File: src/rtl/psdi_dsp_pkg.sv
// Shared types and helpers for the PSDI audio DSP rate-degrade path.
package psdi_dsp_pkg;

    typedef enum logic [1:0] {
        MODE_BYP    = 2'b00,
        MODE_HOLD   = 2'b01,
        MODE_HOLDQ  = 2'b10,
        MODE_INTERP = 2'b11
    } mode_t;

    localparam int KMAX_DEFAULT = 4;

    // Zero or anything wider than the sample means full width (no requantization).
    function automatic logic [4:0] clamp_nq(input logic [4:0] nquant, input int w);
        if (nquant == 5'd0 || int'(nquant) > w) return 5'(w);
        return nquant;
    endfunction

endpackage

File: src/rtl/psdi_requant.sv
// Round-half-up requantizer: keeps the top nq bits of a signed sample,
// saturating on positive overflow.
module psdi_requant #(
    parameter int W = 18
) (
    input  logic [W-1:0] datain,
    input  logic [4:0]   nq,
    output logic [W-1:0] dataout
);
    localparam logic [W:0]   ONE     = {{W{1'b0}}, 1'b1};
    localparam logic [W-1:0] POS_MAX = {1'b0, {(W-1){1'b1}}};

    logic [4:0]   drop;
    logic [W:0]   sum;
    logic [W-1:0] keep;

    always_comb begin
        drop = 5'(W) - nq;
        keep = {W{1'b1}} << drop;
        sum  = {datain[W-1], datain} + ((drop == 5'd0) ? '0 : (ONE << (drop - 5'd1)));
        // Only a positive sample can overflow, since the rounding term is positive.
        if (!sum[W] && sum[W-1]) dataout = POS_MAX & keep;
        else                     dataout = sum[W-1:0] & keep;
    end

endmodule

File: src/rtl/psdi_rate_degrade.sv
// Multichannel decimate / requantize / reconstruct stage. Input capture,
// then phase and A/B update, then the output register.
module psdi_rate_degrade
    import psdi_dsp_pkg::*;
#(
    parameter int NCH  = 2,
    parameter int W    = 18,
    parameter int KMAX = KMAX_DEFAULT
) (
    input  logic             clock,
    input  logic             reset,
    input  logic             data_en,
    input  logic [1:0]       mode,
    input  logic [2:0]       nfreq_log2,
    input  logic [4:0]       nquant,
    input  logic [NCH*W-1:0] datain,
    output logic [NCH*W-1:0] dataout,
    output logic             endataout
);
    localparam logic [KMAX:0] SPAN_ONE = {{KMAX{1'b0}}, 1'b1};

    mode_t           cfg_mode_reg, s1_mode_reg;
    logic [2:0]      cfg_k_reg, s1_k_reg;
    logic [4:0]      cfg_nq_reg;
    logic [KMAX-1:0] phase_reg, s1_phase_reg, phase_last;
    logic            en_reg, s1_valid_reg, s1_capture_reg, endataout_reg;
    logic            capture, boundary, requant_on, emit;
    logic [2:0]      k_port;
    logic [4:0]      nq_eff;
    logic [KMAX:0]   span;

    always_comb begin
        span       = SPAN_ONE << cfg_k_reg;
        phase_last = KMAX'(span - SPAN_ONE);
        capture    = en_reg && (phase_reg == '0);
        boundary   = en_reg && (phase_reg == phase_last);
        requant_on = (cfg_mode_reg == MODE_HOLDQ) || (cfg_mode_reg == MODE_INTERP);
        nq_eff     = requant_on ? cfg_nq_reg : 5'(W);
        k_port     = (int'(nfreq_log2) > KMAX) ? 3'(KMAX) : nfreq_log2;
        emit       = s1_valid_reg && (s1_capture_reg || (s1_mode_reg == MODE_BYP)
                                      || (s1_mode_reg == MODE_INTERP));
    end

    always_ff @(posedge clock) begin
        if (!reset) begin
            cfg_mode_reg   <= mode_t'(mode);
            cfg_k_reg      <= k_port;
            cfg_nq_reg     <= clamp_nq(nquant, W);
            phase_reg      <= '0;
            en_reg         <= 1'b0;
            s1_valid_reg   <= 1'b0;
            s1_capture_reg <= 1'b0;
            s1_mode_reg    <= MODE_BYP;
            s1_k_reg       <= '0;
            s1_phase_reg   <= '0;
            endataout_reg  <= 1'b0;
        end else begin
            en_reg        <= data_en;
            s1_valid_reg  <= en_reg;
            endataout_reg <= emit;
            if (en_reg) begin
                s1_capture_reg <= capture;
                s1_mode_reg    <= cfg_mode_reg;
                s1_k_reg       <= cfg_k_reg;
                s1_phase_reg   <= phase_reg;
                phase_reg      <= boundary ? '0 : phase_reg + 1'b1;
            end
            // New settings apply from the phase-0 sample after the boundary.
            if (boundary) begin
                cfg_mode_reg <= mode_t'(mode);
                cfg_k_reg    <= k_port;
                cfg_nq_reg   <= clamp_nq(nquant, W);
            end
        end
    end

    assign endataout = endataout_reg;

    for (genvar gi = 0; gi < NCH; gi++) begin : g_ch
        logic [W-1:0]           din_reg, byp_reg, a_reg, b_reg, dout_reg, rq, interp;
        logic signed [W+KMAX:0] diff_ext, phase_ext, prod;

        psdi_requant #(.W(W)) u_requant (
            .datain (din_reg),
            .nq     (nq_eff),
            .dataout(rq)
        );

        // Result lies between A and B, so truncating to W bits is exact.
        always_comb begin
            diff_ext  = $signed({{(KMAX+1){b_reg[W-1]}}, b_reg})
                      - $signed({{(KMAX+1){a_reg[W-1]}}, a_reg});
            phase_ext = $signed({{(W+1){1'b0}}, s1_phase_reg});
            prod      = diff_ext * phase_ext;
            interp    = a_reg + W'(prod >>> s1_k_reg);
        end

        always_ff @(posedge clock) begin
            if (!reset) begin
                din_reg  <= '0;
                byp_reg  <= '0;
                a_reg    <= '0;
                b_reg    <= '0;
                dout_reg <= '0;
            end else begin
                if (data_en) din_reg <= datain[gi*W +: W];
                if (en_reg) begin
                    byp_reg <= din_reg;
                    if (capture && cfg_mode_reg != MODE_BYP) begin
                        if (cfg_mode_reg == MODE_INTERP) a_reg <= b_reg;
                        b_reg <= rq;
                    end
                end
                if (emit) begin
                    case (s1_mode_reg)
                        MODE_BYP:    dout_reg <= byp_reg;
                        MODE_INTERP: dout_reg <= interp;
                        default:     dout_reg <= b_reg;
                    endcase
                end
            end
        end

        assign dataout[gi*W +: W] = dout_reg;
    end

endmodule

File: config.mk
export PLATFORM = ihp-sg13g2
export DESIGN_NAME = psdi_rate_degrade
export DESIGN_NICKNAME = d
export VERILOG_FILES = /design/src/rtl/psdi_dsp_pkg.sv /design/src/rtl/psdi_requant.sv /design/src/rtl/psdi_rate_degrade.sv
export SDC_FILE = /design/constraint.sdc
export NUM_CORES = 1
export LEC_CHECK = 0
export BUFFER_PORTS_ARGS = -buffer_cell sg13g2_buf_2
export CAP_MARGIN = 25
export CORE_AREA = 20 20 407 410
export DETAILED_ROUTE_END_ITERATION = 10
export DIE_AREA = 0 0 427 430
export SKIP_CTS_REPAIR_TIMING = 1
export SYNTH_ARGS = -nofsm -noshare
export SYNTH_HDL_FRONTEND = slang
export SYNTH_SLANG_ARGS = --single-unit
File: constraint.sdc
create_clock -name clock -period 10.89 [get_ports clock]
set_clock_uncertainty 0.2 [all_clocks]
set_input_delay 2.7225 -clock clock [delete_from_list [all_inputs] [get_ports clock]]
set_output_delay 2.7225 -clock clock [all_outputs]
set_load 0.03 [all_outputs]
==> results of run 1 <==
-- worst paths after layout --
check,from,to,cells past startpoint
max reg2reg,g_ch[0].a_reg[0],g_ch[0].dout_reg[16],31
min reg2reg,g_ch[1].dout_reg[15],g_ch[1].dout_reg[15],2
min,g_ch[1].dout_reg[15],g_ch[1].dout_reg[15],2
max,g_ch[0].a_reg[0],g_ch[0].dout_reg[16],31
-- power breakdown --
group | switching, mW | internal, mW | total, mW
registers | 0.0192 | 1.06 | 1.08
clock network | 0.234 | 0.441 | 0.680
logic | 0.162 | 0.0853 | 0.248
-- worst max-delay path: cells and delay by family, from the launching register on --
family	cells	cell delay, ps
flops	1	250
mux	2	420
compound gates	10	2890
xor+xnor	3	640
buf+inv	3	680
simple gates	13	1880
-- cell usage after synthesis (3+ instances only) --
master | instances | area (µm²)
and2_1 | 127 | 1150
a21oi_2 | 8 | 116
mux4_1 | 12 | 457
mux2_1 | 117 | 2120
nor4_1 | 45 | 490
nor2_2 | 4 | 43.5
dfrbpq_1 | 207 | 10100
nor3_1 | 130 | 1180
buf_4 | 99 | 1440
nand2_2 | 4 | 43.5
a221oi_1 | 114 | 1650
buf_16 | 3 | 136
nand4_1 | 82 | 893
xnor2_1 | 222 | 3220
nor2_1 | 404 | 2930
o21ai_1 | 304 | 2760
buf_2 | 127 | 1150
nand3_1 | 142 | 1290
buf_1 | 374 | 2710
or2_1 | 70 | 635
nor2b_2 | 4 | 50.8
or4_1 | 25 | 363
a21o_1 | 85 | 1080
nor2b_1 | 95 | 862
or3_1 | 37 | 470
a21oi_1 | 449 | 4070
nand3b_1 | 28 | 356
buf_8 | 40 | 943
nand2b_1 | 144 | 1310
xor2_1 | 85 | 1230
nor3_2 | 11 | 180
inv_1 | 96 | 523
nand2_1 | 505 | 3670
and3_1 | 58 | 737
nor4_2 | 11 | 240
and4_1 | 33 | 479
a22oi_1 | 82 | 890
-- final cells by class --
cell class	instances	share of cell area, %
Inverter	99	1.06
Multi-Input combinational cell	3441	67.8
Timing Repair Buffer	387	5.73
Clock buffer	33	2.90
Sequential cell	207	19.6
Clock inverter	1	0.0105
Tie cell	207	2.91
-- kinds of logic (layout without fill, tap and decap cells) --
| group | after synthesis | after routing | synth area share (%) |
|---|---|---|---|
| AO/OA/AOI/OAI | 1042 | 1042 | 20.3 |
| XOR/XNOR | 307 | 307 | 8.55 |
| buffers and inverters | 742 | 520 | 13.3 |
| flip-flops | 207 | 207 | 19.5 |
| multiplexers | 129 | 129 | 4.95 |
| other | 1 | 207 | 0.0139 |
| AND/OR/NAND/NOR | 1963 | 1963 | 33.4 |
-- metal layers --
metal	track usage [%]	wire length (µm)	vias up
Metal1	-	-	14800
Metal3	13.9	57000	1175
Metal2	20.1	59500	13900
Metal5	0.0459	345	-
Metal4	0.408	7980	27
-- metrics by stage --
step	utilization (%)	area, µm²
2_1_floorplan	-	53600
3_3_place_gp	33.7	50200
3_5_place_dp	33.7	50200
4_1_cts	34.7	51700
5_1_grt	34.7	51700
6_report	34.7	51700
==> flow_metrics.env, run 1 <==
export IMPL_grtUsageTotal_pct=8.47
export IMPL_rsz0062_at_grt="no"
export IMPL_yosysUniqueCellTypes=43
export IMPL_r2r_setup_slack_ps=3780
export IMPL_ys_warn_count=1
export IMPL_clockBufferDepth=3
export IMPL_fp_coreArea_um2=149000
export IMPL_drv_slew=0
export IMPL_avgRoutedWirePerCell_um=28.5
export IMPL_slew_headroom_pct=69.8
export IMPL_cellPowerDensity_nw_per_um2=38.8
export IMPL_grt_max_degree=9
export IMPL_drive_gt1_share_pct=3.82
export IMPL_hold_ws_ps=95.7
export IMPL_critPathSlowestCell="a221oi_1"
export IMPL_fillers=10000
export IMPL_dr_first_iter_drc_count=2135
export IMPL_worstMarginPinSlew_ps=758
export IMPL_status="finished clean"
export IMPL_setup_viol=0
export IMPL_wl_um=125000
export IMPL_io_buffers=85
export IMPL_multiInputGateArea_um2=35000
export IMPL_overflow=0
export IMPL_max_freq_mhz=141
export IMPL_syn_area_per_cell_um2=11.9
export IMPL_grt_pass1_wl_um=190000
export IMPL_p_leak_nw=6220
export IMPL_antenna_found_initial=0
export IMPL_syn_to_final_growth_pct=-0.811
export IMPL_syn_inst=4391
export IMPL_cts_tree="done"
export IMPL_final_cell_mix="505 x nand2_1, 449 x a21oi_1, 404 x nor2_1, 304 x o21ai_1, 302 x buf_1"
export IMPL_clockRootBuffer="buf_16"
export IMPL_fin_setup_tns_ps=0
export IMPL_path_clk_slew_ps=30
export IMPL_die_area_um2=184000
export IMPL_firstDrtPassIters=5
export IMPL_crit_type="flop to flop"
export IMPL_cp_start_kind="flop"
export IMPL_regArea_um2=10100
export IMPL_cap_violations=0
export IMPL_dp_cells=4341
export IMPL_total_power_mw=2.00
export IMPL_synth_seq_cells=207
export IMPL_ant_nets=0
export IMPL_fin_nets=4423
export IMPL_die_w_um=427
export IMPL_hold_path_class="flop to flop"
export IMPL_routed_via_density=6.83
export IMPL_layout_commonest_cell="nand2_1"
export IMPL_setup_slack_ps=3780
export IMPL_finalHoldViolCount=0
export IMPL_ir_drop_mv=3.73
export IMPL_fp_row_count=102
export IMPL_die_h_um=430
export IMPL_numCtsBuffers=31
export IMPL_pre_cts_ws_ps=4110
export IMPL_start_util_pct=35.0
export IMPL_grt_pass1_vias=28500
export IMPL_synthFlopType="dfrbpq_1"
export IMPL_cts_htree_levels=2
export IMPL_min_period_ps=7110
export IMPL_crit_path_max_fanout=8
export IMPL_vias=29900
export IMPL_fin_crit_sh_pct=65.3
export IMPL_cp_common_cell="a221oi_1"
export IMPL_max_stage_delay_ps=640
export IMPL_taps=0
export IMPL_cts_sinks=207
export IMPL_place_gp_congestion=0.536
export IMPL_crit_required_ps=10820
export IMPL_dp_hpwl_um=104000
export IMPL_io_pins=86
export IMPL_clk_latency_ps=250
export IMPL_drc_errors=0
export IMPL_synth_seq_area_share_pct=19.5
export IMPL_crit_arrival_ps=7050
export IMPL_layout_cells_non_filler=4375
export IMPL_drv_fanout=0
export IMPL_antenna_cells=0
export IMPL_end_kind="flop"
export IMPL_syn_area_um2=52100
(Power assumes the default switching activity.)
==> inputs of run 2 (changes only) <==
==> constraint.sdc (replaced) <==
create_clock -name clock -period 6.7 [get_ports clock]
set_clock_uncertainty 0.2 [all_clocks]
set_input_delay 1.675 -clock clock [delete_from_list [all_inputs] [get_ports clock]]
set_output_delay 1.675 -clock clock [all_outputs]
set_load 0.03 [all_outputs]
==> flow_metrics.env, run 2 (synthesis gave the netlist of run 1 again) <==
export IMPL_antenna_found_initial=0
export IMPL_comb_power_share_pct=12.5
export IMPL_clk_latency_ps=250
export IMPL_setup_slack_ps=442
export IMPL_grtUsageTotal_pct=8.47
export IMPL_firstDrtPassIters=7
export IMPL_crit_path_max_fanout=8
export IMPL_setup_viol=0
export IMPL_start_util_pct=35.0
export IMPL_cts_htree_levels=2
export IMPL_die_area_um2=184000
export IMPL_numCtsBuffers=31
export IMPL_fin_nets=4451
export IMPL_worstMarginPinSlew_ps=625
export IMPL_crit_type="flop to flop"
export IMPL_clockRootBuffer="buf_16"
export IMPL_cap_violations=0
export IMPL_drv_fanout=0
export IMPL_taps=0
export IMPL_fp_row_count=102
export IMPL_cp_start_kind="flop"
export IMPL_die_h_um=430
export IMPL_hold_path_class="flop to flop"
export IMPL_antenna_cells=0
export IMPL_cellPowerDensity_nw_per_um2=62.6
export IMPL_p_sw_share_pct=20.6
export IMPL_vias=29800
export IMPL_status="finished clean"
export IMPL_end_kind="flop"
export IMPL_drc_errors=0
export IMPL_min_period_ps=6260
export IMPL_dp_hpwl_um=105000
export IMPL_die_w_um=427
export IMPL_routed_via_density=6.76
export IMPL_p_leak_nw=6210
export IMPL_cts_sinks=207
export IMPL_fin_setup_tns_ps=0
export IMPL_max_stage_delay_ps=430
export IMPL_rsz0062_at_grt="yes"
export IMPL_layout_commonest_cell="nand2_1"
export IMPL_route_metal3_wl_um=57200
export IMPL_io_buffers=85
export IMPL_sequentialPowerShare_pct=53.9
export IMPL_wl_metal2_um=60000
export IMPL_drive_gt1_share_pct=3.97
export IMPL_io_pins=86
export IMPL_crit_arrival_ps=6190
export IMPL_grt_pass1_wl_um=190000
export IMPL_critPathSlowestCell="a221oi_1"
export IMPL_final_cell_mix="505 x nand2_1, 449 x a21oi_1, 404 x nor2_1, 323 x buf_1, 304 x o21ai_1"
export IMPL_switching_power_uw=668
export IMPL_path_clk_slew_ps=30
export IMPL_max_freq_mhz=160
export IMPL_clockPowerShare_pct=33.6
export IMPL_syn_to_final_growth_pct=-0.383
export IMPL_total_power_mw=3.25
export IMPL_finalHoldViolCount=0
export IMPL_fp_coreArea_um2=149000
export IMPL_slew_headroom_pct=75.1
export IMPL_drv_slew=0
export IMPL_holdCritStartpoint="g_ch[1].dout_reg[15]"
export IMPL_critPathLaunch="g_ch[0].a_reg[0]"
export IMPL_fin_crit_sh_pct=93.4
export IMPL_ant_nets=0
export IMPL_grt_pass1_vias=28300
export IMPL_wl_um=125000
export IMPL_wl_metal4_um=7810
export IMPL_pre_cts_ws_ps=551
export IMPL_hold_ws_ps=99.5
export IMPL_cts_tree="done"
export IMPL_place_gp_congestion=0.527
export IMPL_dr_first_iter_drc_count=1883
export IMPL_ir_drop_mv=3.72
export IMPL_crit_required_ps=6630
export IMPL_grt_max_degree=9
export IMPL_clockBufferDepth=3
export IMPL_final_area_um2=51900
export IMPL_reg2reg_from="g_ch[0].a_reg[0]"
export IMPL_cp_common_cell="a221oi_1"
export IMPL_avgRoutedWirePerCell_um=28.4
export IMPL_overflow=0
export IMPL_p_int_mw=2.58
export IMPL_place_area_um2=50300
-- run 2: cell count changes in the layout (fill, tap and decap cells not counted), sizes merged --
| cell | change |
|---|---|
| buf | +28 |
-- run 2: path summary, 6_finish.rpt --
path,to,slack (ps),cells past startpoint
min,g_ch[1].dout_reg[15],100,2
min reg2reg,g_ch[1].dout_reg[15],100,2
max reg2reg,g_ch[0].dout_reg[16],440,31
max,g_ch[0].dout_reg[16],440,31
-- run 2: worst max-delay path: cells and delay by family, from the launching register on --
kind / cells / cell delay (ps)
multiplexers: 1 / 160
AO/OA/AOI/OAI: 12 / 2470
buffers and inverters: 3 / 480
AND/OR/NAND/NOR: 15 / 2580
flip-flops: 1 / 250
-- run 2: layout make-up --
class                           instances  area (µm²)
Multi-Input combinational cell       3441       35000
Inverter                               99         548
Tie cell                              207        1500
Clock buffer                           33        1500
Sequential cell                       207       10100
Clock inverter                          1        5.44
Fill cell                           10100       97100
Timing Repair Buffer                  415        3180
-- run 2: power by group through the flow --
stage	combinational (mW)	clock [mW]	sequential, mW
2_1_floorplan	0.331	0	1.74
3_3_place_gp	0.394	0	1.76
3_5_place_dp	0.397	0	1.76
4_1_cts	0.398	1.09	1.75
5_1_grt	0.446	1.14	1.75
6_report	0.406	1.09	1.75
-- run 2: routing by layer --
layer	track usage (%)	vias up	share of wire [%]
Metal5	0	-	0.028
Metal3	14.0	1083	46
Metal2	20.1	13800	48
Metal4	0.412	12	6.2
Metal1	-	14900	-
-- run 2: through the flow --
step | utilization (%) | std cells
5_1_grt | 34.8 | 4403
4_1_cts | 34.8 | 4392
6_report | 34.8 | 4403
3_5_place_dp | 33.8 | 4358
3_3_place_gp | 33.8 | 4358
2_1_floorplan | - | 4597
==> inputs of run 3 (changes only) <==
--- a/config.mk
+++ b/config.mk
@@ -10,6 +10,7 @@
 export CORE_AREA = 20 20 407 410
 export DETAILED_ROUTE_END_ITERATION = 10
 export DIE_AREA = 0 0 427 430
+export PLACE_DENSITY = 0.5
 export SKIP_CTS_REPAIR_TIMING = 1
 export SYNTH_ARGS = -nofsm -noshare
 export SYNTH_HDL_FRONTEND = slang
==> flow_metrics.env, run 3 (synthesis gave the netlist of run 1 again) <==
export IMPL_switching_power_uw=696
export IMPL_hold_path_depth=2
export IMPL_crit_arrival_ps=6130
export IMPL_die_w_um=427
export IMPL_grtUsageTotal_pct=9.18
export IMPL_crit_type="flop to flop"
export IMPL_fp_row_count=102
export IMPL_hold_path_class="flop to flop"
export IMPL_setup_viol=0
export IMPL_crit_path_max_fanout=8
export IMPL_start_util_pct=35.0
export IMPL_path_clk_slew_ps=30
export IMPL_status="finished clean"
export IMPL_clockBufferDepth=3
export IMPL_antenna_found_initial=0
export IMPL_die_area_um2=184000
export IMPL_taps=0
export IMPL_multiInputGateArea_um2=35000
export IMPL_grt_pass1_vias=28800
export IMPL_grt_pass1_wl_um=201000
export IMPL_clk_latency_ps=260
export IMPL_max_freq_mhz=161
export IMPL_dp_hpwl_um=113000
export IMPL_dr_first_iter_drc_count=1837
export IMPL_drv_slew=0
export IMPL_fin_crit_sh_pct=92.6
export IMPL_p_leak_nw=6160
export IMPL_numCtsBuffers=31
export IMPL_vias=29600
export IMPL_antenna_cells=0
export IMPL_drive_gt1_share_pct=4.05
export IMPL_clockRootBuffer="buf_16"
export IMPL_dp_cells=4380
export IMPL_overflow=0
export IMPL_drc_errors=0
export IMPL_layout_cells_non_filler=4421
export IMPL_cts_htree_levels=2
export IMPL_crit_required_ps=6630
export IMPL_regArea_um2=10100
export IMPL_total_power_mw=3.28
export IMPL_cts_sinks=207
export IMPL_fp_coreArea_um2=149000
export IMPL_cellPowerDensity_nw_per_um2=63.0
export IMPL_place_gp_congestion=0.505
export IMPL_io_buffers=85
export IMPL_grt_max_degree=9
export IMPL_syn_to_final_growth_pct=-0.125
export IMPL_die_h_um=430
export IMPL_max_stage_delay_ps=410
export IMPL_wl_um=134000
export IMPL_cap_violations=0
export IMPL_comb_power_share_pct=12.6
export IMPL_ir_drop_mv=2.76
export IMPL_final_cell_mix="505 x nand2_1, 449 x a21oi_1, 403 x nor2_1, 337 x buf_1, 304 x o21ai_1"
export IMPL_sequentialPowerShare_pct=53.4
export IMPL_clockPowerShare_pct=34.0
export IMPL_p_int_mw=2.58
export IMPL_finalHoldViolCount=0
export IMPL_routed_via_density=6.69
export IMPL_end_kind="flop"
export IMPL_reg2reg_depth=32
export IMPL_fillers=10200
export IMPL_drv_fanout=0
export IMPL_ant_nets=0
export IMPL_min_period_ps=6210
export IMPL_fin_nets=4469
export IMPL_rsz0062_at_grt="yes"
export IMPL_worstMarginPinSlew_ps=638
export IMPL_layout_commonest_cell="nand2_1"
export IMPL_cts_tree="done"
export IMPL_cp_start_kind="flop"
export IMPL_avgRoutedWirePerCell_um=30.4
export IMPL_firstDrtPassIters=5
export IMPL_critPathSlowestCell="a221oi_1"
export IMPL_slew_headroom_pct=74.6
export IMPL_io_pins=86
export IMPL_p_sw_share_pct=21.2
==> run 3: cell types whose count changed in the layout (fill, tap and decap cells not counted) <==
cell	change
nor2_2	+1
buf_2	+4
nor3_1	+1
nor2_1	-1
buf_1	+14
nor3_2	-1
==> run 3: per-stage QoR <==
step	util (%)	worst slack (ps)	setup TNS, ps	cell area (µm²)	hold slack, ps
after floorplan	-	1730	0	53600	75.6
after global placement	33.9	501	0	50500	88.5
after detailed placement	33.9	422	0	50500	91.1
after CTS	34.9	388	0	52000	100
after global routing	34.9	-23.9	-23.9	52000	119
final	34.9	494	0	52000	96.4
==> run 3: final timing paths <==
| kind | startpoint | end | slack, ps |
|---|---|---|---|
| max reg2reg | g_ch[0].b_reg[0] | g_ch[0].dout_reg[14] | 490 |
| min | g_ch[1].dout_reg[3] | g_ch[1].dout_reg[3] | 100 |
| min reg2reg | g_ch[1].dout_reg[3] | g_ch[1].dout_reg[3] | 100 |
| max | g_ch[0].b_reg[0] | g_ch[0].dout_reg[14] | 490 |
==> run 3: worst max-delay path, delay by kind of cell, from the launching register on <==
family | cells | cell delay [ps]
DFF | 1 | 240
and+or+nand+nor | 14 | 2080
buffers and inverters | 4 | 800
muxes | 1 | 220
xor gates and xnor gates | 1 | 300
AOI/OAI and AO/OA | 12 | 2230
==> run 3: power groups by stage <==
stage / clock network, mW / logic (mW) / registers (mW)
2_1_floorplan: 0 / 0.331 / 1.74
3_3_place_gp: 0 / 0.409 / 1.77
3_5_place_dp: 0 / 0.408 / 1.77
4_1_cts: 1.12 / 0.410 / 1.75
5_1_grt: 1.17 / 0.457 / 1.76
6_report: 1.11 / 0.412 / 1.75
==> run 3: layout make-up <==
type                            count  area share (%)
Multi-Input combinational cell   3441            67.3
Clock inverter                      1          0.0105
Timing Repair Buffer              433            6.37
Sequential cell                   207            19.5
Inverter                           99            1.05
Clock buffer                       33            2.88
Tie cell                          207            2.89
==> run 3: layer usage <==
layer,vias to the layer above,wire (µm),GRT usage [%]
Metal4,8,5720,0.373
Metal2,13900,68100,22.2
Metal1,14900,-,-
Metal5,-,83,0.00183
Metal3,769,60400,14.9
